<file path="config.mk">
export PLATFORM = ihp-sg13g2
export DESIGN_NAME = irq_timer_ctrl
export DESIGN_NICKNAME = d
export VERILOG_FILES = /design/src/rtl/cpu_periph_pkg.sv /design/src/rtl/irq_timer.sv /design/src/rtl/irq_timer_ctrl.sv
export SDC_FILE = /design/constraint.sdc
export NUM_CORES = 1
export LEC_CHECK = 0
export BUFFER_PORTS_ARGS = -buffer_cell sg13g2_buf_2
export CORE_ASPECT_RATIO = 1.2
export CORE_UTILIZATION = 32
export CTS_BUF_LIST = sg13g2_buf_4 sg13g2_buf_8
export CTS_CLUSTER_DIAMETER = 120
export CTS_CLUSTER_SIZE = 6
export DETAILED_ROUTE_END_ITERATION = 10
export GPL_ROUTABILITY_DRIVEN = 0
export SYNTH_ARGS = -nofsm -noshare
export SYNTH_HDL_FRONTEND = slang
export SYNTH_HIERARCHICAL = 1
export SYNTH_SLANG_ARGS = --single-unit
</file>
<file path="constraint.sdc">
create_clock -name clk -period 3.5 [get_ports clk]
set_input_delay 0.875 -clock clk [delete_from_list [all_inputs] [get_ports clk]]
set_output_delay 0.875 -clock clk [all_outputs]
set_load 0.01 [all_outputs]
</file>
<file path="src/rtl/cpu_periph_pkg.sv">
// Shared definitions for the CPU peripheral slice: register map, TCON field
// positions and interrupt-controller state encodings.
package cpu_periph_pkg;

  localparam logic [31:0] ADDR_TH    = 32'h4000_0000;
  localparam logic [31:0] ADDR_TL    = 32'h4000_0004;
  localparam logic [31:0] ADDR_TCON  = 32'h4000_0008;
  localparam logic [31:0] ADDR_ISTAT = 32'h4000_000C;

  localparam int TCON_TEN       = 0;
  localparam int TCON_TIE       = 1;
  localparam int TCON_TPEND     = 2;
  localparam int TCON_EMASK_LSB = 4;
  localparam int TCON_EPEND_LSB = 8;
  localparam int NUM_EXT_IRQ    = 4;

  localparam logic [31:0] TL_MAX = 32'hFFFF_FFFF;

  typedef enum logic [1:0] {
    ST_IDLE    = 2'd0,
    ST_REQ     = 2'd1,
    ST_SERVICE = 2'd2
  } irq_state_e;

  // Assembles the TCON read view; bits not named here always read zero.
  function automatic logic [31:0] pack_tcon(
    input logic                   ten,
    input logic                   tie,
    input logic                   tpend,
    input logic [NUM_EXT_IRQ-1:0] emask,
    input logic [NUM_EXT_IRQ-1:0] epend
  );
    logic [31:0] v;
    v = '0;
    v[TCON_TEN]                         = ten;
    v[TCON_TIE]                         = tie;
    v[TCON_TPEND]                       = tpend;
    v[TCON_EMASK_LSB +: NUM_EXT_IRQ]    = emask;
    v[TCON_EPEND_LSB +: NUM_EXT_IRQ]    = epend;
    return v;
  endfunction

endpackage

</file>
<file path="src/rtl/irq_timer.sv">
// Free-running 32-bit timer: TL counts up while enabled and reloads from TH
// on wrap, emitting a one-cycle overflow pulse.
module irq_timer
  import cpu_periph_pkg::*;
(
  input  logic        clk,
  input  logic        reset,
  input  logic        ten_i,
  input  logic        th_we_i,
  input  logic        tl_we_i,
  input  logic [31:0] wdata_i,
  output logic [31:0] th_o,
  output logic [31:0] tl_o,
  output logic        ovf_o
);

  logic [31:0] th_q, th_d;
  logic [31:0] tl_q, tl_d;
  logic        at_max;

  assign at_max = (tl_q == TL_MAX);

  // A CPU write to TL wins over the reload, so it also suppresses the overflow.
  assign ovf_o = ten_i & at_max & ~tl_we_i;

  always_comb begin
    th_d = th_q;
    tl_d = tl_q;
    if (th_we_i) begin
      th_d = wdata_i;
    end
    if (tl_we_i) begin
      tl_d = wdata_i;
    end else if (ten_i) begin
      tl_d = at_max ? th_q : tl_q + 32'd1;
    end
  end

  always_ff @(posedge clk or negedge reset) begin
    if (!reset) begin
      th_q <= '0;
      tl_q <= '0;
    end else begin
      th_q <= th_d;
      tl_q <= tl_d;
    end
  end

  assign th_o = th_q;
  assign tl_o = tl_q;

endmodule

</file>
<file path="src/rtl/irq_timer_ctrl.sv">
// Memory-mapped timer plus interrupt request handshake with the CPU.
// Define IRQ_EXT_EN to enable the four external edge-triggered sources.
module irq_timer_ctrl
  import cpu_periph_pkg::*;
(
  input  logic                   clk,
  input  logic                   reset,
  input  logic                   rd,
  input  logic                   wr,
  input  logic [31:0]            addr,
  input  logic [31:0]            wdata,
  output logic [31:0]            rdata,
  input  logic                   pc31,
  input  logic [NUM_EXT_IRQ-1:0] irq_src,
  output logic                   irq
);

  logic th_we, tl_we, tcon_we;
  logic [31:0] th, tl;
  logic tmr_ovf;

  logic ten_q, ten_d;
  logic tie_q, tie_d;
  logic tpend_q, tpend_d;
  logic [NUM_EXT_IRQ-1:0] emask, epend;
  logic active;

  irq_state_e state_q, state_d;

  assign th_we   = wr && (addr == ADDR_TH);
  assign tl_we   = wr && (addr == ADDR_TL);
  assign tcon_we = wr && (addr == ADDR_TCON);

  irq_timer u_timer (
    .clk     (clk),
    .reset   (reset),
    .ten_i   (ten_q),
    .th_we_i (th_we),
    .tl_we_i (tl_we),
    .wdata_i (wdata),
    .th_o    (th),
    .tl_o    (tl),
    .ovf_o   (tmr_ovf)
  );

  // Pending bits: a new event in the same cycle beats a write-one-to-clear.
  always_comb begin
    ten_d   = ten_q;
    tie_d   = tie_q;
    tpend_d = tmr_ovf | (tpend_q & ~(tcon_we & wdata[TCON_TPEND]));
    if (tcon_we) begin
      ten_d = wdata[TCON_TEN];
      tie_d = wdata[TCON_TIE];
    end
  end

  always_ff @(posedge clk or negedge reset) begin
    if (!reset) begin
      ten_q   <= 1'b0;
      tie_q   <= 1'b0;
      tpend_q <= 1'b0;
    end else begin
      ten_q   <= ten_d;
      tie_q   <= tie_d;
      tpend_q <= tpend_d;
    end
  end

`ifdef IRQ_EXT_EN
  logic [NUM_EXT_IRQ-1:0] emask_q, emask_d;
  logic [NUM_EXT_IRQ-1:0] epend_q, epend_d;
  logic [NUM_EXT_IRQ-1:0] src_q;
  logic [NUM_EXT_IRQ-1:0] epend_clr;

  assign epend_clr = tcon_we ? wdata[TCON_EPEND_LSB +: NUM_EXT_IRQ] : '0;

  always_comb begin
    emask_d = tcon_we ? wdata[TCON_EMASK_LSB +: NUM_EXT_IRQ] : emask_q;
    epend_d = (irq_src & ~src_q) | (epend_q & ~epend_clr);
  end

  always_ff @(posedge clk or negedge reset) begin
    if (!reset) begin
      emask_q <= '0;
      epend_q <= '0;
      src_q   <= '0;
    end else begin
      emask_q <= emask_d;
      epend_q <= epend_d;
      src_q   <= irq_src;
    end
  end

  assign emask = emask_q;
  assign epend = epend_q;
`else
  logic unused_irq_src;

  assign unused_irq_src = ^irq_src;
  assign emask          = '0;
  assign epend          = '0;
`endif

  assign active = (tpend_q & tie_q) | (|(epend & emask));

  // SERVICE only exits in user mode, so a re-request always sees an IDLE cycle first.
  always_comb begin
    state_d = state_q;
    case (state_q)
      ST_IDLE: begin
        if (active && !pc31) begin
          state_d = ST_REQ;
        end
      end
      ST_REQ: begin
        if (pc31) begin
          state_d = ST_SERVICE;
        end else if (!active) begin
          state_d = ST_IDLE;
        end
      end
      ST_SERVICE: begin
        if (!pc31) begin
          state_d = ST_IDLE;
        end
      end
      default: state_d = ST_IDLE;
    endcase
  end

  always_ff @(posedge clk or negedge reset) begin
    if (!reset) begin
      state_q <= ST_IDLE;
    end else begin
      state_q <= state_d;
    end
  end

  assign irq = (state_q == ST_REQ);

  always_comb begin
    rdata = 32'h0;
    if (rd) begin
      case (addr)
        ADDR_TH:    rdata = th;
        ADDR_TL:    rdata = tl;
        ADDR_TCON:  rdata = pack_tcon(ten_q, tie_q, tpend_q, emask, epend);
        ADDR_ISTAT: rdata = {29'b0, irq, state_q};
        default:    rdata = 32'h0;
      endcase
    end
  end

endmodule

</file>
==> out/qor.csv <==
stage,metric,value,unit
floorplan,floorplan.initialDensity,32.89,%
routing,drtIter0Drc,225,
cells_and_area,n_antenna_cell,0,
yosys,avgSynthCellArea,16.60,µm²
yosys,ys.warnings.count,4,
place,portBuffers,101,
place,dp_slack,0.3901,ns
setup_path,worstPathCellList,buf_2 > nor4_1 > nand4_1 > or4_1 > buf_1 > nor2_1 > buf_2,
cells_and_area,drive_gt1_share,22.17,%
floorplan,die_height,205.2,µm
yosys,synthesis.nets,538,
setup_path,cp-startpoint,addr[11],
timing,worstMarginPinSlew,0.3422,ns
setup_path,path_class,primary input to output port,
yosys,ys_seq_area_share,43.78,%
setup_path,r2r-start,u_timer/tl_o[7]$_DFFE_PN0P_,
cells_and_area,nNetsFinal,673,
yosys,synth_compound_area_share,11.47,%
power_and_ir_drop,pwr-share-clk,35.2,%
yosys,yosysMostFrequentCell,dfrbpq_1,
place,dp_hpwl,14000,µm
power_and_ir_drop,p_int,1.426,mW
cells_and_area,area_delta_synth_final,18.45,%
power_and_ir_drop,power_frac_seq,61.1,%
setup_path,path_common_cell,buf_2,
floorplan,pin_count,106,
hold_path,whs_endpoint,state_q[0]$_DFFE_PN0P_,
setup_path,crit_fanout,8,
yosys,synthTopCellsByArea,"dfrbpq_1 44%, mux2_1 9.9%, a21oi_1 4.6%",
timing,report.final.slew_viol_count,0,
global_routing,grt_pass1_wl,27290,µm
routing,drc,0,
yosys,synth_common_cells,"69 x dfrbpq_1, 42 x mux2_1, 39 x a21oi_1",
floorplan,die_area,36270,µm²
timing,layout_min_cycle_time,3.072,ns
cells_and_area,instances_no_fill,609,
hold_path,hold_depth,2,
clock_network,cts_tree,done,
clock_network,clock_path_buffers,2,
clock_network,htreeDepth,4,
yosys,synth_cells,465,
clock_network,insertion_delay,0.23,ns
power_and_ir_drop,p_leak,934.5,nW
floorplan,die_w,176.8,µm
timing,clock.fmax,0.3255,GHz
clock_network,clkTransAtPathRegs,0.03,ns
job,maxCapViolations,0,
setup_path,start_kind,primary input,
routing,wire_per_inst,29.06,µm
setup_path,endpoint_kind,output port,
hold_path,min_from,tie_q$_DFFE_PN0P_,
yosys,ys_ff_latch,69,
yosys,yosys_most_used_dff,dfrbpq_1,
timing,relSlewSlack,86.35,%
floorplan,num_rows,44,
global_routing,gr-total-overflow,0,
yosys,synth_top_area_share,43.78,%
clock_network,cts-hold-fix-buffers,0,
clock_network,cts.sinks,69,
yosys,synth_comb_area_leader,simple AND/OR/NAND/NOR gates,
timing,drv_fanout,1,
yosys,synthXorXnorAreaFrac,4.700,%
timing,holdWs,0.2930,ns
global_routing,grt_start_max_net_pins,17,
setup_path,slowest_delay,0.41,ns
setup_path,ff2ff_path_depth,7,
power_and_ir_drop,p_comb_share,3.8,%
yosys,synth.cell_area,7720,µm²
timing,rsz0062_at_grt,no,
yosys,ys_types,31,
floorplan,core_region_area,23470,µm²
clock_network,post-cts-setup-buffers,0,
yosys,synth.largest_area_cell,dfrbpq_1,
power_and_ir_drop,vdd_ir_drop_max,0.002359,V
global_routing,track_usage,6.674,%
power_and_ir_drop,switching_power,0.2657,mW
yosys,synthMuxAreaShare,11.35,%
power_and_ir_drop,p_sw_share,15.70,%
floorplan,taps,0,
routing,drt_wl_total,17700,µm
timing,finClkSkew,0.004273,ns
status,status,finished with violations,
power_and_ir_drop,total_power,1.692,mW
routing,avgViaCountPerCell,6.148,
power_and_ir_drop,power.density,185.1,nW/µm²
setup_path,required,2.62,ns
setup_path,arrival,2.20,ns
routing,drtAntennaViolNets,0,
global_routing,antenna_found_initial,0,
global_routing,grt_pass1_vias,4002,
clock_network,cts_made_buffers,17,
setup_path,crit_path_top_delay_cell,or4_1,
place,place_inst,581,
yosys,synth-simple-area-share,24.16,%
clock_network,cts_resized,0,
setup_path,r2r_slack,1.45,ns
clock_network,cts_root_buf,buf_8,
routing,vias,3744,
setup_path,reg2reg_to,u_timer/tl_o[8]$_DFFE_PN0P_,
timing,hold_violations,0,
timing,fin_ws,0.4277,ns
timing,setup_viol_count_final,0,
timing,fin_setup_tns,0,ns
status,violations,fanout limit,
routing,dr.pass1.iters,4,
timing,period_share,87.78,%
hold_path,min-delay-path-class,flip-flop to flip-flop,
cell type report:
cell class | count | area [µm²]
repair buffers | 146 | 1243
fillers | 1509 | 14330
clock buffers | 17 | 401.0
multi-input cells | 353 | 3990
flip-flops and latches | 69 | 3380
clock inverters | 11 | 59.88
inverters | 13 | 70.76
power by group through the flow:
stage          Sequential, mW  Combinational [mW]  Clock [mW]
2_1_floorplan            1.04              0.0171           0
3_3_place_gp             1.04              0.0636           0
3_5_place_dp             1.04              0.0644           0
4_1_cts                  1.03              0.0646       0.602
5_1_grt                  1.03              0.0704       0.636
6_report                 1.03              0.0639       0.595
worst max-delay path by stage:
| stage | end | slack [ns] | cells after the start |
|---|---|---|---|
| floorplan | rdata[20] | 0.92 | 6 |
| global placement | rdata[14] | 0.41 | 7 |
| detailed placement | rdata[14] | 0.39 | 7 |
| CTS | rdata[14] | 0.38 | 7 |
| global route | rdata[22] | 0.27 | 7 |
| finish | rdata[14] | 0.43 | 7 |
sequential cells by signal, summed over array words and instances, names as in the netlist:
| register | flops |
|---|---|
| tie_q | 1 |
| tpend_q | 1 |
| u_timer/th_o | 32 |
| u_timer/tl_o | 32 |
| ten_q | 1 |
| state_q | 2 |
cells in the final DEF (no fill, tap or decap), types with 7 or more instances in the layout:
master,netlist,layout
buf_2,3,101
dfrbpq_1,69,69
buf_1,23,45
mux2_1,42,42
a21oi_1,39,39
and2_1,36,36
nand2_1,30,30
nor2_1,28,28
inv_1,13,24
a21o_1,23,23
o21ai_1,22,22
nor4_1,19,19
xor2_1,18,18
nand4_1,17,17
buf_8,3,17
nor3_1,17,17
nor2_2,11,11
nor2b_1,8,8
nand3_1,8,8
xnor2_1,7,7
per-stage QoR:
step | utilization [%] | cell area (µm²)
floorplan | - | 7720
global route | 38.96 | 9145
detailed placement | 37.00 | 8684
finish | 38.96 | 9145
CTS | 38.96 | 9145
global placement | 37.00 | 8684
worst max-delay path, delay by kind of cell:
kind          cells  cell delay, ns
buf+inv           3            0.39
simple gates      4            0.93
cell families (layout without fill, tap and decap cells):
kind of cell              count (synthesis)  count (layout)
AOI/OAI and AO/OA                        87              87
xor gates and xnor gates                 25              25
buffers and inverters                    43             187
DFF                                      69              69
muxes                                    45              45
and+or+nand+nor                         196             196
metal layers:
metal   part of all wire (%)  routed length (µm)  global-route usage, %
Metal5                 0.040                   7                      0
Metal4                   1.5                 274                      0
Metal3                    47                8261                  10.78
Metal2                    52                9155                  16.48
Power figures use the tool's default switching activity.
